File: src/rtl/cpu4_instr_issuer_pkg.sv
// Shared definitions for the 4-bit CPU instruction issuer.
// Contents: instruction word width, opcode encodings, instruction field layout,
// issuer FSM state encoding and the illegal-opcode decode helper.
package cpu4_instr_issuer_pkg;

  localparam int INSTR_W = 12;

  // Opcodes understood by the accumulator CPU. 4'h4 is accepted and passed
  // through unchanged. Only 4'hA..4'hE are treated as illegal.
  typedef enum logic [3:0] {
    OP_ADD   = 4'h0,
    OP_SUB   = 4'h1,
    OP_STORE = 4'h2,
    OP_LOAD  = 4'h3,
    OP_AND   = 4'h5,
    OP_OR    = 4'h6,
    OP_XOR   = 4'h7,
    OP_SHL   = 4'h8,
    OP_SHR   = 4'h9,
    OP_NOP   = 4'hF
  } opcode_e;

  // Instruction word layout {opcode[11:8], addr[7:4], data[3:0]}.
  typedef struct packed {
    logic [3:0] opcode;
    logic [3:0] addr;
    logic [3:0] data;
  } instr_t;

  typedef enum logic [2:0] {
    ST_IDLE    = 3'd0,
    ST_ISSUE   = 3'd1,
    ST_HOLD    = 3'd2,
    ST_CAPTURE = 3'd3,
    ST_DRAIN   = 3'd4
  } state_e;

  function automatic logic is_illegal(input logic [3:0] op);
    return (op >= 4'hA) && (op <= 4'hE);
  endfunction

endpackage

File: src/rtl/cpu4_instr_issuer_if.sv
// Signal bundle between the host, the issuer and the CPU core.
// Groups: host instruction stream (run, in_valid/in_ready/in_instr), CPU pins
// (cpu_opcode/addr/data/we, cpu_result), result stream (out_valid/out_ready/
// out_result) and status (busy, issued_cnt, illegal_err).
// Modports: master = host/CPU environment side, slave = the issuer.
interface cpu4_instr_issuer_if;
  import cpu4_instr_issuer_pkg::*;

  logic               run;
  logic               in_valid;
  logic               in_ready;
  logic [INSTR_W-1:0] in_instr;
  logic [3:0]         cpu_opcode;
  logic [3:0]         cpu_addr;
  logic [3:0]         cpu_data;
  logic               cpu_we;
  logic [3:0]         cpu_result;
  logic               out_valid;
  logic               out_ready;
  logic [7:0]         out_result;
  logic               busy;
  logic [7:0]         issued_cnt;
  logic               illegal_err;

  modport master (
    output run, in_valid, in_instr, cpu_result, out_ready,
    input  in_ready, cpu_opcode, cpu_addr, cpu_data, cpu_we,
           out_valid, out_result, busy, issued_cnt, illegal_err
  );

  modport slave (
    input  run, in_valid, in_instr, cpu_result, out_ready,
    output in_ready, cpu_opcode, cpu_addr, cpu_data, cpu_we,
           out_valid, out_result, busy, issued_cnt, illegal_err
  );

endinterface

File: src/rtl/cpu4_instr_issuer_sync_fifo.sv
// Single-clock FIFO buffering host instruction words.
// Ports: clk, rst (async, active-high), push_i/wdata_i (write, ignored when
// full), pop_i (read, ignored when empty), rdata_o (head word, valid when
// !empty_o), full_o, empty_o.
// Pointers carry one extra wrap bit so full and empty are distinguished by the
// MSB compare alone.
module cpu4_instr_issuer_sync_fifo #(
  parameter int WIDTH = 12,
  parameter int DEPTH = 8
) (
  input  logic             clk,
  input  logic             rst,
  input  logic             push_i,
  input  logic [WIDTH-1:0] wdata_i,
  input  logic             pop_i,
  output logic [WIDTH-1:0] rdata_o,
  output logic             full_o,
  output logic             empty_o
);

  localparam int AW = $clog2(DEPTH);

  logic [WIDTH-1:0] mem_q [DEPTH];
  logic [AW:0]      wr_ptr_q;
  logic [AW:0]      rd_ptr_q;
  logic             do_push;
  logic             do_pop;

  assign empty_o = (wr_ptr_q == rd_ptr_q);
  assign full_o  = (wr_ptr_q[AW] != rd_ptr_q[AW]) &&
                   (wr_ptr_q[AW-1:0] == rd_ptr_q[AW-1:0]);
  assign do_push = push_i && !full_o;
  assign do_pop  = pop_i && !empty_o;
  assign rdata_o = mem_q[rd_ptr_q[AW-1:0]];

  // NOTE: state updates use non-blocking assignments so every flop samples
  // pre-edge values; reset is asynchronous and listed in the sensitivity.
  always_ff @(posedge clk or posedge rst) begin
    if (rst) begin
      wr_ptr_q <= '0;
      rd_ptr_q <= '0;
    end else begin
      if (do_push) wr_ptr_q <= wr_ptr_q + 1'b1;
      if (do_pop)  rd_ptr_q <= rd_ptr_q + 1'b1;
    end
  end

  // NOTE: storage is deliberately not reset; the pointers alone decide which
  // entries are valid, so clearing the array would only cost flops.
  always_ff @(posedge clk) begin
    if (do_push) mem_q[wr_ptr_q[AW-1:0]] <= wdata_i;
  end

endmodule

File: src/rtl/cpu4_instr_issuer.sv
// Host-side driver for the 4-bit accumulator CPU.
// Ports: clk, rst (async, active-high), bus (slave modport of
// cpu4_instr_issuer_if, see that file for the signal list).
// Pops one buffered instruction at a time while run=1, drives it on the CPU
// pins for EXEC_LAT cycles, then captures {opcode, accumulator} into the
// result stream and waits for the host to take it. Illegal opcodes
// (4'hA..4'hE) are discarded and flagged in the sticky illegal_err.
module cpu4_instr_issuer
  import cpu4_instr_issuer_pkg::*;
#(
  parameter int         DEPTH    = 8,
  parameter int         EXEC_LAT = 3,
  parameter logic [3:0] NOP_OP   = 4'hF
) (
  input logic                clk,
  input logic                rst,
  cpu4_instr_issuer_if.slave bus
);

  // Hold counter only ever holds EXEC_LAT-1.
  localparam int     CNT_W    = (EXEC_LAT > 1) ? $clog2(EXEC_LAT) : 1;
  localparam instr_t NOP_PINS = '{opcode: NOP_OP, addr: 4'h0, data: 4'h0};

  state_e             state_q;
  logic [CNT_W-1:0]   hold_q;
  instr_t             pins_q;
  logic               we_q;
  logic [3:0]         cur_op_q;
  logic               out_valid_q;
  logic [7:0]         out_result_q;
  logic [7:0]         issued_q;
  logic               illegal_q;

  logic [INSTR_W-1:0] fifo_rdata;
  logic               fifo_full;
  logic               fifo_empty;
  logic               pop;
  instr_t             head;

  assign head = instr_t'(fifo_rdata);
  assign pop  = (state_q == ST_IDLE) && bus.run && !fifo_empty;

  cpu4_instr_issuer_sync_fifo #(
    .WIDTH (INSTR_W),
    .DEPTH (DEPTH)
  ) u_fifo (
    .clk     (clk),
    .rst     (rst),
    .push_i  (bus.in_valid),
    .wdata_i (bus.in_instr),
    .pop_i   (pop),
    .rdata_o (fifo_rdata),
    .full_o  (fifo_full),
    .empty_o (fifo_empty)
  );

  always_ff @(posedge clk or posedge rst) begin
    if (rst) begin
      state_q      <= ST_IDLE;
      hold_q       <= '0;
      pins_q       <= NOP_PINS;
      we_q         <= 1'b0;
      cur_op_q     <= NOP_OP;
      out_valid_q  <= 1'b0;
      out_result_q <= 8'h00;
      issued_q     <= 8'h00;
      illegal_q    <= 1'b0;
    end else begin
      unique case (state_q)
        ST_IDLE: begin
          if (pop) begin
            if (is_illegal(head.opcode)) begin
              // Discarded: no pins, no result, no count.
              illegal_q <= 1'b1;
            end else begin
              // Pins are loaded at the pop edge so they are already visible
              // during ISSUE; ISSUE + HOLD together span EXEC_LAT cycles.
              pins_q   <= head;
              we_q     <= (head.opcode == OP_STORE);
              cur_op_q <= head.opcode;
              state_q  <= ST_ISSUE;
            end
          end
        end
        ST_ISSUE: begin
          hold_q <= CNT_W'(EXEC_LAT - 1);
          if (EXEC_LAT == 1) begin
            pins_q  <= NOP_PINS;
            we_q    <= 1'b0;
            state_q <= ST_CAPTURE;
          end else begin
            state_q <= ST_HOLD;
          end
        end
        ST_HOLD: begin
          hold_q <= hold_q - 1'b1;
          if (hold_q == CNT_W'(1)) begin
            pins_q  <= NOP_PINS;
            we_q    <= 1'b0;
            state_q <= ST_CAPTURE;
          end
        end
        ST_CAPTURE: begin
          // CPU is idle on NOP here, so the accumulator is stable.
          out_result_q <= {cur_op_q, bus.cpu_result};
          out_valid_q  <= 1'b1;
          issued_q     <= issued_q + 8'd1;
          state_q      <= ST_DRAIN;
        end
        ST_DRAIN: begin
          if (bus.out_ready) begin
            out_valid_q <= 1'b0;
            state_q     <= ST_IDLE;
          end
        end
        default: state_q <= ST_IDLE;
      endcase
    end
  end

  assign bus.in_ready    = !fifo_full;
  assign bus.cpu_opcode  = pins_q.opcode;
  assign bus.cpu_addr    = pins_q.addr;
  assign bus.cpu_data    = pins_q.data;
  assign bus.cpu_we      = we_q;
  assign bus.out_valid   = out_valid_q;
  assign bus.out_result  = out_result_q;
  assign bus.busy        = (state_q != ST_IDLE) || !fifo_empty;
  assign bus.issued_cnt  = issued_q;
  assign bus.illegal_err = illegal_q;

endmodule

File: src/flat_wrapper.sv
// flat-port wrapper written by rule: the top's interface ports become plain ports
module cpu4_instr_issuer_flat import cpu4_instr_issuer_pkg::*;
#(
  parameter int         DEPTH    = 8,
  parameter int         EXEC_LAT = 3,
  parameter logic [3:0] NOP_OP   = 4'hF
)
  (clk, rst, bus_run, bus_in_valid, bus_in_instr, bus_cpu_result, bus_out_ready, bus_in_ready, bus_cpu_opcode, bus_cpu_addr, bus_cpu_data, bus_cpu_we, bus_out_valid, bus_out_result, bus_busy, bus_issued_cnt, bus_illegal_err);
  cpu4_instr_issuer_if bus_i ();
  input logic clk;
  input logic rst;
  input wire logic [$bits(bus_i.run)-1:0] bus_run;
  input wire logic [$bits(bus_i.in_valid)-1:0] bus_in_valid;
  input wire logic [$bits(bus_i.in_instr)-1:0] bus_in_instr;
  input wire logic [$bits(bus_i.cpu_result)-1:0] bus_cpu_result;
  input wire logic [$bits(bus_i.out_ready)-1:0] bus_out_ready;
  output wire logic [$bits(bus_i.in_ready)-1:0] bus_in_ready;
  output wire logic [$bits(bus_i.cpu_opcode)-1:0] bus_cpu_opcode;
  output wire logic [$bits(bus_i.cpu_addr)-1:0] bus_cpu_addr;
  output wire logic [$bits(bus_i.cpu_data)-1:0] bus_cpu_data;
  output wire logic [$bits(bus_i.cpu_we)-1:0] bus_cpu_we;
  output wire logic [$bits(bus_i.out_valid)-1:0] bus_out_valid;
  output wire logic [$bits(bus_i.out_result)-1:0] bus_out_result;
  output wire logic [$bits(bus_i.busy)-1:0] bus_busy;
  output wire logic [$bits(bus_i.issued_cnt)-1:0] bus_issued_cnt;
  output wire logic [$bits(bus_i.illegal_err)-1:0] bus_illegal_err;
  assign bus_i.run = bus_run;
  assign bus_i.in_valid = bus_in_valid;
  assign bus_i.in_instr = bus_in_instr;
  assign bus_i.cpu_result = bus_cpu_result;
  assign bus_i.out_ready = bus_out_ready;
  assign bus_in_ready = bus_i.in_ready;
  assign bus_cpu_opcode = bus_i.cpu_opcode;
  assign bus_cpu_addr = bus_i.cpu_addr;
  assign bus_cpu_data = bus_i.cpu_data;
  assign bus_cpu_we = bus_i.cpu_we;
  assign bus_out_valid = bus_i.out_valid;
  assign bus_out_result = bus_i.out_result;
  assign bus_busy = bus_i.busy;
  assign bus_issued_cnt = bus_i.issued_cnt;
  assign bus_illegal_err = bus_i.illegal_err;
  cpu4_instr_issuer #(.DEPTH(DEPTH), .EXEC_LAT(EXEC_LAT), .NOP_OP(NOP_OP)) u_core (.clk(clk), .rst(rst), .bus(bus_i));
endmodule
File: config.mk
export PLATFORM = asap7
export DESIGN_NAME = cpu4_instr_issuer_flat
export DESIGN_NICKNAME = d
export VERILOG_FILES = /design/src/rtl/cpu4_instr_issuer_pkg.sv /design/src/rtl/cpu4_instr_issuer_if.sv /design/src/rtl/cpu4_instr_issuer_sync_fifo.sv /design/src/rtl/cpu4_instr_issuer.sv /design/src/flat_wrapper.sv
export SDC_FILE = /design/constraint.sdc
export NUM_CORES = 1
export LEC_CHECK = 0
export BUFFER_PORTS_ARGS = -buffer_cell BUFx4_ASAP7_75t_R
export CORE_ASPECT_RATIO = 1.25
export CORE_MARGIN = 1.5
export CORE_UTILIZATION = 65
export CORNER = BC
export DETAILED_ROUTE_END_ITERATION = 16
export PLACE_DENSITY = 0.87
export SYNTH_ARGS = -nofsm -noshare
export SYNTH_HDL_FRONTEND = slang
export SYNTH_HIERARCHICAL = 1
export SYNTH_MINIMUM_KEEP_SIZE = 0
export SYNTH_SLANG_ARGS = --single-unit
File: constraint.sdc
# times in ps, capacitances in fF
create_clock -name clk -period 420 [get_ports clk]
set_input_delay 126 -clock clk [delete_from_list [all_inputs] [get_ports clk]]
set_output_delay 126 -clock clk [all_outputs]
set_load 1 [all_outputs]
---- Word level (Yosys, flattened, before mapping) ----
Memory sizes are Yosys's and may differ from the RTL's.
Index checks and enable logic that the tools add are counted.
storage, ports and cells
  RAM bits ................................ 96
  output and inout bits ................... 33
  memories kept ........................... 1
  bits of input ports ..................... 21
  word-level logic and storage cells ...... 71
  flip-flop bits (word level) ............. 48
memory list
  memory               depth  width  read ports  clocked after Yosys merged registers in  write ports  RTL line                           RTL
  u_core.u_fifo.mem_q  8      12     1           0                                        1            cpu4_instr_issuer_sync_fifo.sv:23  logic [WIDTH-1:0] mem_q [DEPTH];
cells by class
  $add $sub $neg .......................... 4
  magnitude comparators ................... 2
  bitwise operators ....................... 1
  equality and inequality tests ........... 13
  reduce and logical (&&, ||, !) cells .... 19
  muxes and demuxes ....................... 18
operators with widths
  kind                 count
  $mux 12              3
  $pmux 12 s2          1
  $pmux 3 s5           1
  $mux 3               4
  $add 4x1->4 const B  2
  $add 8x1->8 const B  1
  $reduce_and 4->1     2
  $eq 3x2->1 const B   2
  $logic_and 1x1->1    6
  $mux 1               6
  $ne 2x2->1 const B   3
  $reduce_and 3->1     2
  $reduce_bool 2->1    3
  $eq 4x2->1 const B   1
  $eq 4x4->1           1
  $ge 4x4->1 const B   1
  $le 4x4->1 const B   1
  $pmux 1 s2           2
  $pmux 2 s2           1
  $eq 3x1->1 const B   1
  $eq 3x3->1           1
  $eq 3x3->1 const B   1
  $logic_not 3->1      1
  $reduce_bool 3->1    1
  other kinds (8)      9

---- Longest topological paths before layout ----
Gate-level depths: netlist of the first run.
  word-level depth ........................ 6
  mapped depth ............................ 11
  gate-level depth less buffers ........... 8

---- Cells and area by module ----
Netlist of the first run, hierarchy kept.
modules (own cells, without submodules)
  module                       sequential area each (µm²)  area each (µm²)  cells an instance  instances
  cpu4_instr_issuer_sync_fifo  31.026                      77.099           634                1
  cpu4_instr_issuer            15.163                      28.606           198                1

---- Worst setup path before layout of the first run ----
Ideal clock, no wire load.
  path type ............................... register -> output
  start point ............................. register u_core.u_fifo.wr_ptr_q[2]
  end point ............................... output bus_in_ready
  slack ................................... 130.8 ps
  stages on the path, launching flop included .. 7
  required time ........................... 294.0 ps
  arrival ................................. 163.2 ps
  buffers on the path ..................... 2
  cell sequence ........................... DFFASRHQNx1 -> XOR2x2 -> OR4x1 -> BUFx6f -> BUFx2 -> INVx1 -> INVx1
on the way
  longest elaborated chain between the ends .. 3
RTL lines
  element                 RTL line                           RTL
  start, declared         cpu4_instr_issuer_sync_fifo.sv:24  logic [AW:0] wr_ptr_q;
  start signal, assigned  cpu4_instr_issuer_sync_fifo.sv:43  if (do_push) wr_ptr_q <= wr_ptr_q + 1'b1;
  $eq 3x3->1              cpu4_instr_issuer_sync_fifo.sv:31  (wr_ptr_q[AW-1:0] == rd_ptr_q[AW-1:0]);
  $logic_and 1x1->1       cpu4_instr_issuer_sync_fifo.sv:30  assign full_o = (wr_ptr_q[AW] != rd_ptr_q[AW]) &&
  via u_core.fifo_full    cpu4_instr_issuer.sv:35            logic fifo_full;
  $logic_not 1->1         cpu4_instr_issuer.sv:121           assign bus.in_ready = !fifo_full;
  end, declared           flat_wrapper.sv:17                 output wire logic [$bits(bus_i.in_ready)-1:0] bus_in_ready;
The timed path passes the listed nets, and every way through them passes these cells.

---- Worst setup path after layout of the first run ----
  start point ............................. register u_core.u_fifo.rd_ptr_q[0]
  end point ............................... output bus_busy
on the way
  longest elaborated chain between the ends .. 3
RTL lines
  element                 RTL line                           RTL
  start, declared         cpu4_instr_issuer_sync_fifo.sv:25  logic [AW:0] rd_ptr_q;
  start signal, assigned  cpu4_instr_issuer_sync_fifo.sv:44  if (do_pop) rd_ptr_q <= rd_ptr_q + 1'b1;
  $eq 4x4->1              cpu4_instr_issuer_sync_fifo.sv:29  assign empty_o = (wr_ptr_q == rd_ptr_q);
  via u_core.fifo_empty   cpu4_instr_issuer.sv:36            logic fifo_empty;
  $logic_not 1->1         cpu4_instr_issuer.sv:128           assign bus.busy = (state_q != ST_IDLE) || !fifo_empty;
  $logic_or 1x1->1        cpu4_instr_issuer.sv:128
  end, declared           flat_wrapper.sv:24                 output wire logic [$bits(bus_i.busy)-1:0] bus_busy;
The timed path passes the listed nets, and every way through them passes these cells.

==> results of run 1 <==
-- final cells by class --
type | instances | area share (%)
Clock buffer | 25 | 4.89
Clock inverter | 7 | 0.564
Inverter | 149 | 5.60
Multi-Input combinational cell | 467 | 39.6
Sequential cell | 144 | 39.7
Tap cell | 104 | 2.61
Tie cell | 48 | 1.80
Timing Repair Buffer | 59 | 5.20
-- cell families after synthesis --
group / count (synthesis) / share of synthesized area (%)
xor gates and xnor gates: 19 / 2.90
DFF: 144 / 43.7
other: 2 / 0.0828
buffers and inverters: 219 / 12.6
AOI/OAI and AO/OA: 217 / 20.9
and+or+nand+nor: 231 / 19.9
-- worst max path at each step --
stage / from / end / slack, ps
floorplan: u_core/u_fifo/wr_ptr_q[2]$_DFFE_PP0P_ / bus_in_ready / 131
global placement: u_core/u_fifo/rd_ptr_q[0]$_DFFE_PP0P_ / bus_busy / 104
detailed placement: u_core/u_fifo/rd_ptr_q[0]$_DFFE_PP0P_ / bus_busy / 102
CTS: u_core/u_fifo/rd_ptr_q[0]$_DFFE_PP0P_ / bus_busy / 34
global route: u_core/u_fifo/rd_ptr_q[0]$_DFFE_PP0P_ / bus_busy / 29
finish: u_core/u_fifo/rd_ptr_q[0]$_DFFE_PP0P_ / bus_busy / 36
-- Yosys cell counts, drive strengths merged (3+ instances only) --
master,n
AND2,11
OA21,31
AND4,8
AO21,133
NAND2,50
XNOR2,13
DFFASRHQN,48
XOR2,6
AND3,103
OA211,47
INV,149
OAI21,3
DFFHQN,96
OR3,29
BUF,70
NOR2,20
OR4,4
-- sequential cells by signal (all words and copies together) (netlist names), 2 cells and up --
signal / count
u_core/bus.cpu_addr: 4
u_core/bus.cpu_data: 4
u_core/bus.cpu_opcode: 4
u_core/bus.issued_cnt: 8
u_core/bus.out_result: 8
u_core/cur_op_q: 4
u_core/hold_q: 2
u_core/state_q: 3
u_core/u_fifo/mem_q: 96
u_core/u_fifo/rd_ptr_q: 4
u_core/u_fifo/wr_ptr_q: 4
-- routing by layer --
metal / global-route usage (%) / vias to the layer above / part of all wire, %
M1: - / 2774 / -
M2: 21.3 / 4051 / 33
M3: 22.5 / 522 / 55
M4: 2.67 / 47 / 9.9
M5: 2.43 / 0 / 2.1
M6: 0 / 0 / 0
M7: 0 / - / 0
-- layout by cell type (no fill, tap or decap), types with 3 or more instances in the layout --
master,n
AO21x1,62
AND2x2,11
NAND2x2,7
NAND2x1,43
BUFx24,4
NOR2x1,20
OA21x2,31
AND3x1,103
AND4x1,8
DFFASRHQNx1,48
TIEHIx1,48
AO21x2,71
XOR2x2,6
BUFx10,16
OAI21x1,3
OR3x1,29
OA211x2,47
XNOR2x2,12
INVx3,3
DFFHQNx1,96
OR4x1,3
BUFx4,55
INVx1,149
BUFx3,4
-- report_power, final --
part | internal, uW | switching, uW
combinational | 750 | 683
sequential | 912 | 151
clock | 397 | 221
total | 2060 | 1050
-- metrics by stage --
| step | utilization (%) | hold slack [ps] | instances |
|---|---|---|---|
| floorplan | - | 38.7 | 878 |
| global placement | 68.8 | 41.0 | 971 |
| detailed placement | 68.8 | 40.9 | 971 |
| CTS | 72.7 | 41.2 | 1003 |
| global route | 72.7 | 42.0 | 1003 |
| finish | 72.7 | 41.1 | 1003 |
==> flow_summary.yaml, run 1 <==
worst_setup_path:
  r2r_end: "u_core/state_q[0]$_DFFE_PP0P_"
  cpPeakStageDelay_ps: 45
  cp.depth: 6
  critical-path-top-delay-family: "buffers and inverters"
  worst_setup_path_end_kind: "output pin"
  crit_slowest_cell: "DFFASRHQNx1"
  arrival_ps: 258
  crit_chain: "BUFx6f -> XOR2x2 -> OR4x1 -> INVx1 -> NAND2x1 -> BUFx4"
  path_max_fanout: 62
  r2r-start: "u_core/u_fifo/rd_ptr_q[2]$_DFFE_PP0P_"
  path_class: "reg2out"
  critPathLaunchType: "register"
  rrSetupSlack_ps: 96
  path_buf_inv: 3
  required_ps: 294
  reg2regPathDepth: 7
drt:
  ant_nets: 0
  dr_wl_m4_um: 206
  via_per_inst: 7.37
  wire_per_inst_um: 2.07
  drc: 0
  wl_um: 2080
  wl_m2_um: 694
  first_pass_iters: 4
  dr.first_iter.drc_count: 243
  num_vias: 7394
  m3WireLength_um: 1130
floorplan:
  initial_utilization_pct: 66.1
  die_h_um: 17.3
  ios: 54
  core_um2: 160
  dieArea_um2: 249
  die_w_um: 14.4
  placementRows: 52
final_layout:
  fillers: 763
  drive_gt1_share_pct: 31.0
  fin_nets: 907
  final_cell_area_um2: 116
  multi_input_area_um2: 46.1
  antennaDiodeCount: 0
  syn_to_final_growth_pct: 10.1
  seq_area_um2: 46.2
timing:
  setup_ws_ps: 35.9
  period_needed_ps: 384
  drv_slew: 0
  fin_crit_sh_pct: 91.5
  fmax_ghz: 2.60
  tns_ps: 0
  final.setup_skew_ps: 6.68
  setup-violations-final: 0
  rsz0062_at_grt: "no"
  slew_headroom_pct: 37.5
  worst_pin_slew_ps: 200
  hold_viol_final: 0
grt:
  grt_overflow: 0
  grt_pass1_vias: 6794
  grt_max_degree: 78
  grt_pass1_wl_um: 3290
  grtUsageTotal_pct: 10.1
power_and_ir_drop:
  p_leak_uw: 0.0686
  power_density_mw_per_mm2: 26800
  peakVddDrop_mv: 7.15
  finalPower_uw: 3110
clocking:
  htreeDepth: 4
  cts_buffers: 17
  cts_tree: "built"
  clockBufferDepth: 2
  clk_latency_ps: 65
  holdBufCountCts: 0
  cts_setup_buffers: 0
  path_clk_slew_ps: 12
  cts.sinks: 144
  cts_resized: 0
  cts_root_buffer: "BUFx4"
yosys:
  yosys_register_bits: 144
  syn_inst: 832
  ys_warn_count: 34
  yosysSeqAreaShare_pct: 43.7
  async_flop_share_pct: 33.3
  yosysTopAreaCell: "DFFHQNx1"
  synth_cell_types: 30
  netlist_top_cells_area: "DFFHQNx1 (26%), DFFASRHQNx1 (17%), AND3x1 (8.5%)"
  synth_top_area_share_pct: 26.5
  syn-cell-area_um2: 106
  avgSynthCellArea_um2: 0.127
  synth_ff_type: "DFFHQNx1"
placed_design:
  dp_hpwl_um: 1430
  gp_congestion: 0.559
  place_area_um2: 110
  portBuffers: 53
  dp_slack_ps: 102
worst_hold_path:
  hold_path_class: "reg2reg"
  worstHoldPathCells: 1
  holdPathEnd: "u_core/hold_q[0]$_DFFE_PP0P_"
  holdCritStartpoint: "u_core/hold_q[0]$_DFFE_PP0P_"
run_status:
  status: "finished clean"
run:
  drv_cap: 0
Power figures use the tool's default switching activity.
==> run 2, diff against run 1 <==
--- a/config.mk
+++ b/config.mk
@@ -5,13 +5,13 @@
 export SDC_FILE = /design/constraint.sdc
 export NUM_CORES = 1
 export LEC_CHECK = 0
-export BUFFER_PORTS_ARGS = -buffer_cell BUFx4_ASAP7_75t_R
 export CORE_ASPECT_RATIO = 1.25
 export CORE_MARGIN = 1.5
-export CORE_UTILIZATION = 65
+export CORE_UTILIZATION = 62
 export CORNER = BC
 export DETAILED_ROUTE_END_ITERATION = 16
-export PLACE_DENSITY = 0.87
+export DONT_BUFFER_PORTS = 1
+export PLACE_DENSITY = 0.8
 export SYNTH_ARGS = -nofsm -noshare
 export SYNTH_HDL_FRONTEND = slang
 export SYNTH_HIERARCHICAL = 1
==> flow_summary.yaml, run 2 (synthesized netlist as in run 1, its figures left out) <==
grt:
  grt_pass1_wl_um: 3220
  grt_overflow: 0
  grtUsageTotal_pct: 9.74
  grt_max_degree: 64
  grt_pass1_vias: 6449
clocking:
  cts_resized: 0
  holdBufCountCts: 0
  clk_latency_ps: 62
  path_clk_slew_ps: 12
  cts.sinks: 144
  clockBufferDepth: 2
  cts_buffers: 17
  cts_root_buffer: "BUFx4"
  cts_setup_buffers: 0
  htreeDepth: 4
  cts_tree: "built"
floorplan:
  dieArea_um2: 258
  die_w_um: 14.7
  placementRows: 53
  initial_utilization_pct: 63.3
  die_h_um: 17.6
  ios: 54
  core_um2: 167
drt:
  ant_nets: 0
  m3WireLength_um: 1060
  wire_per_inst_um: 2.14
  via_per_inst: 7.35
  drc: 0
  first_pass_iters: 6
  wl_um: 2040
  dr_wl_m4_um: 199
  dr.first_iter.drc_count: 233
  num_vias: 6993
  wl_m2_um: 714
worst_setup_path:
  reg2regPathDepth: 8
  cp-endpoint: "bus_in_ready"
  startpoint: "u_core/u_fifo/rd_ptr_q[1]$_DFFE_PP0P_"
  r2r-start: "u_core/u_fifo/rd_ptr_q[1]$_DFFE_PP0P_"
  rrSetupSlack_ps: 89
  critPathLaunchType: "register"
  worst_setup_path_end_kind: "output pin"
  path_max_fanout: 63
  required_ps: 294
  r2r_end: "u_core/state_q[0]$_DFFE_PP0P_"
  arrival_ps: 260
  path_class: "reg2out"
timing:
  rsz0062_at_grt: "no"
  fmax_ghz: 2.59
  final.setup_skew_ps: 3.62
  tns_ps: 0
  worst_pin_slew_ps: 160
  hold_viol_final: 0
  period_needed_ps: 386
  slew_headroom_pct: 50.0
  drv_slew: 0
  fin_crit_sh_pct: 91.9
  setup-violations-final: 0
power_and_ir_drop:
  peakVddDrop_mv: 5.82
  finalPower_uw: 2930
  p_leak_uw: 0.0626
  power_density_mw_per_mm2: 26600
final_layout:
  final_util_pct: 65.8
  final_common_cell: "INVx1"
  antennaDiodeCount: 0
  fin_nets: 853
  drive_gt1_share_pct: 26.6
  fillers: 837
  syn_to_final_growth_pct: 3.94
  final_cell_mix: "INVx1 (149), AND3x1 (103), DFFHQNx1 (96)"
  largest_register_ffs: 96
  final_cell_area_um2: 110
run:
  drv_cap: 0
placed_design:
  portBuffers: 0
  place_area_um2: 105
  dp_hpwl_um: 1450
  gp_congestion: 0.569
run_status:
  status: "finished clean"
worst_hold_path:
  hold_path_class: "reg2reg"
run 2: cell count changes in the layout (fill, tap and decap cells not counted), sizes merged:
cell,before,now
BUF,84,27
INV,156,159
run 2: critical path, cell delays in order (launching register included):
cell	delay, ps
DFFASRHQNx1	45
BUFx6f	21
XOR2x2	36
OR4x2	46
INVx1	11
INVx1	8
run 2: how the worst min path moves through the flow:
stage / to / slack (ps) / cells past startpoint / from
2_1_floorplan: u_core/hold_q[0]$_DFFE_PP0P_ / 39 / 1 / u_core/hold_q[0]$_DFFE_PP0P_
3_3_place_gp: u_core/hold_q[0]$_DFFE_PP0P_ / 40 / 1 / u_core/hold_q[0]$_DFFE_PP0P_
3_5_place_dp: u_core/bus.out_valid$_DFFE_PP0P_ / 42 / 1 / u_core/bus.out_valid$_DFFE_PP0P_
4_1_cts: u_core/bus.out_valid$_DFFE_PP0P_ / 42 / 1 / u_core/bus.out_valid$_DFFE_PP0P_
5_1_grt: u_core/bus.out_valid$_DFFE_PP0P_ / 43 / 1 / u_core/bus.out_valid$_DFFE_PP0P_
6_report: u_core/hold_q[0]$_DFFE_PP0P_ / 42 / 1 / u_core/hold_q[0]$_DFFE_PP0P_
run 2: report_power, final:
part           internal [uW]  switching (uW)
sequential               912             152
combinational            685             654
clock                    304             219
run 2: metrics by stage:
step                instances  setup slack, ps  hold WS (ps)
CTS                       951             42.3          41.7
global placement          919              112          40.5
global route              951             32.5          43.1
detailed placement        919              109          41.6
floorplan                 878              131          38.7
finish                    951             34.0          42.0
run 2: final cells by class:
class | instances | area (um^2) | share of cell area [%]
flip-flops and latches | 144 | 46.2 | 42.0
well taps | 106 | 3.09 | 2.81
tie cells | 48 | 2.10 | 1.91
clock buffers | 22 | 4.36 | 3.97
clock inverters | 10 | 0.889 | 0.809
repair buffers | 5 | 0.612 | 0.557
inverters | 149 | 6.52 | 5.93
multi-input cells | 467 | 46.1 | 42.0
run 2: layer usage:
layer  track usage, %  part of all wire, %
M5               2.84                  3.1
M2               20.8                   35
M6                  0                    0
M3               21.0                   52
M7                  0                    0
M4               2.67                  9.8
==> run 3, diff against run 2 <==
--- a/config.mk
+++ b/config.mk
@@ -11,7 +11,7 @@
 export CORNER = BC
 export DETAILED_ROUTE_END_ITERATION = 16
 export DONT_BUFFER_PORTS = 1
-export PLACE_DENSITY = 0.8
+export PLACE_DENSITY = 0.79
 export SYNTH_ARGS = -nofsm -noshare
 export SYNTH_HDL_FRONTEND = slang
 export SYNTH_HIERARCHICAL = 1
==> flow_summary.yaml, run 3 (synthesized netlist as in run 1, its figures left out) <==
final_layout:
  fin_nets: 853
  final_util_pct: 65.9
  final_cell_mix: "INVx1 (149), AND3x1 (103), DFFHQNx1 (96)"
  final_common_cell: "INVx1"
  antennaDiodeCount: 0
  multi_input_area_um2: 46.1
  drive_gt1_share_pct: 26.6
  fillers: 852
  syn_to_final_growth_pct: 4.12
  largest_register_ffs: 96
  seq_area_um2: 46.2
clocking:
  cts_setup_buffers: 0
  cts_buffers: 17
  clockBufferDepth: 2
  htreeDepth: 4
  cts_tree: "built"
  cts_resized: 0
  cts.sinks: 144
  clk_latency_ps: 62
  holdBufCountCts: 0
  cts_root_buffer: "BUFx4"
  path_clk_slew_ps: 11
grt:
  grtUsageTotal_pct: 9.76
  grt_pass1_wl_um: 3200
  grt_pass1_vias: 6318
  grt_overflow: 0
  grt_max_degree: 64
worst_setup_path:
  worst_setup_path_end_kind: "output pin"
  r2r-start: "u_core/u_fifo/rd_ptr_q[2]$_DFFE_PP0P_"
  path_class: "reg2out"
  path_max_fanout: 63
  critPathLaunchType: "register"
  reg2regPathDepth: 7
  rrSetupSlack_ps: 103
  required_ps: 294
  arrival_ps: 247
  r2r_end: "u_core/state_q[0]$_DFFE_PP0P_"
floorplan:
  die_w_um: 14.7
  core_um2: 167
  ios: 54
  placementRows: 53
  die_h_um: 17.6
  dieArea_um2: 258
  initial_utilization_pct: 63.3
placed_design:
  dp_hpwl_um: 1430
  portBuffers: 0
  gp_congestion: 0.550
timing:
  tns_ps: 0
  slew_headroom_pct: 54.9
  drv_slew: 0
  worst_pin_slew_ps: 144
  fmax_ghz: 2.68
  rsz0062_at_grt: "no"
  setup-violations-final: 0
  period_needed_ps: 373
  fin_crit_sh_pct: 88.7
  hold_viol_final: 0
  final.setup_skew_ps: 3.57
worst_hold_path:
  hold_path_class: "reg2reg"
  worstHoldPathCells: 1
  holdPathEnd: "u_core/hold_q[0]$_DFFE_PP0P_"
  holdCritStartpoint: "u_core/hold_q[0]$_DFFE_PP0P_"
run:
  drv_cap: 0
drt:
  ant_nets: 0
  num_vias: 6921
  wire_per_inst_um: 2.13
  dr.first_iter.drc_count: 167
  wl_um: 2030
  drc: 0
  via_per_inst: 7.28
  first_pass_iters: 4
power_and_ir_drop:
  p_leak_uw: 0.0627
  power_density_mw_per_mm2: 26700
  peakVddDrop_mv: 6.16
run_status:
  status: "finished clean"
[run 3: cell count changes in the layout (fill, tap and decap cells not counted), sizes merged]
cell  delta
BUF      +7
INV      -7
[run 3: how the worst max path moves through the flow]
stage	slack (ps)	startpoint	endpoint
6_report	47	u_core/u_fifo/rd_ptr_q[1]$_DFFE_PP0P_	bus_in_ready
5_1_grt	39	u_core/u_fifo/rd_ptr_q[1]$_DFFE_PP0P_	bus_in_ready
4_1_cts	47	u_core/u_fifo/rd_ptr_q[0]$_DFFE_PP0P_	bus_in_ready
3_5_place_dp	110	u_core/u_fifo/rd_ptr_q[2]$_DFFE_PP0P_	u_core/state_q[0]$_DFFE_PP0P_
3_3_place_gp	116	u_core/u_fifo/rd_ptr_q[2]$_DFFE_PP0P_	u_core/state_q[0]$_DFFE_PP0P_
2_1_floorplan	131	u_core/u_fifo/wr_ptr_q[2]$_DFFE_PP0P_	bus_in_ready
[run 3: area by class of cell]
cell class | count | share of cell area, %
clock buffer | 29 | 4.81
tie | 48 | 1.91
multi-input combinational | 467 | 41.9
sequential | 144 | 42.0
timing repair buffer | 5 | 0.503
tap | 106 | 2.81
clock inverter | 3 | 0.185
inverter | 149 | 5.92
[run 3: routing by layer]
| layer | up-vias | GRT usage, % | routed length (um) |
|---|---|---|---|
| M7 | - | 0 | 0 |
| M6 | 0 | 0 | 0 |
| M5 | 0 | 2.71 | 63 |
| M4 | 40 | 2.73 | 193 |
| M3 | 417 | 21.5 | 1070 |
| M2 | 3799 | 20.3 | 699 |
| M1 | 2665 | - | - |
[run 3: power breakdown]
part           switching (uW)  internal (uW)
logic                     658            680
registers                 150            912
clock network             197            347
[run 3: metrics by stage]
stage	cell area [um^2]	hold WS, ps	instances	setup slack [ps]	power, uW
final	110	42.0	951	47.3	2940
after global routing	110	43.1	951	39.1	3030
after CTS	110	41.6	951	46.8	2940
after detailed placement	105	41.3	919	110	2400
after global placement	105	39.9	919	116	2380
after floorplan	108	38.7	878	131	2390
[run 3: worst max-delay path: stages (launching register included)]
cell and delay (ps):
DFFASRHQNx1 45, BUFx6f 26, XOR2x2 33, OR4x2 44, INVx1 11, INVx1 8
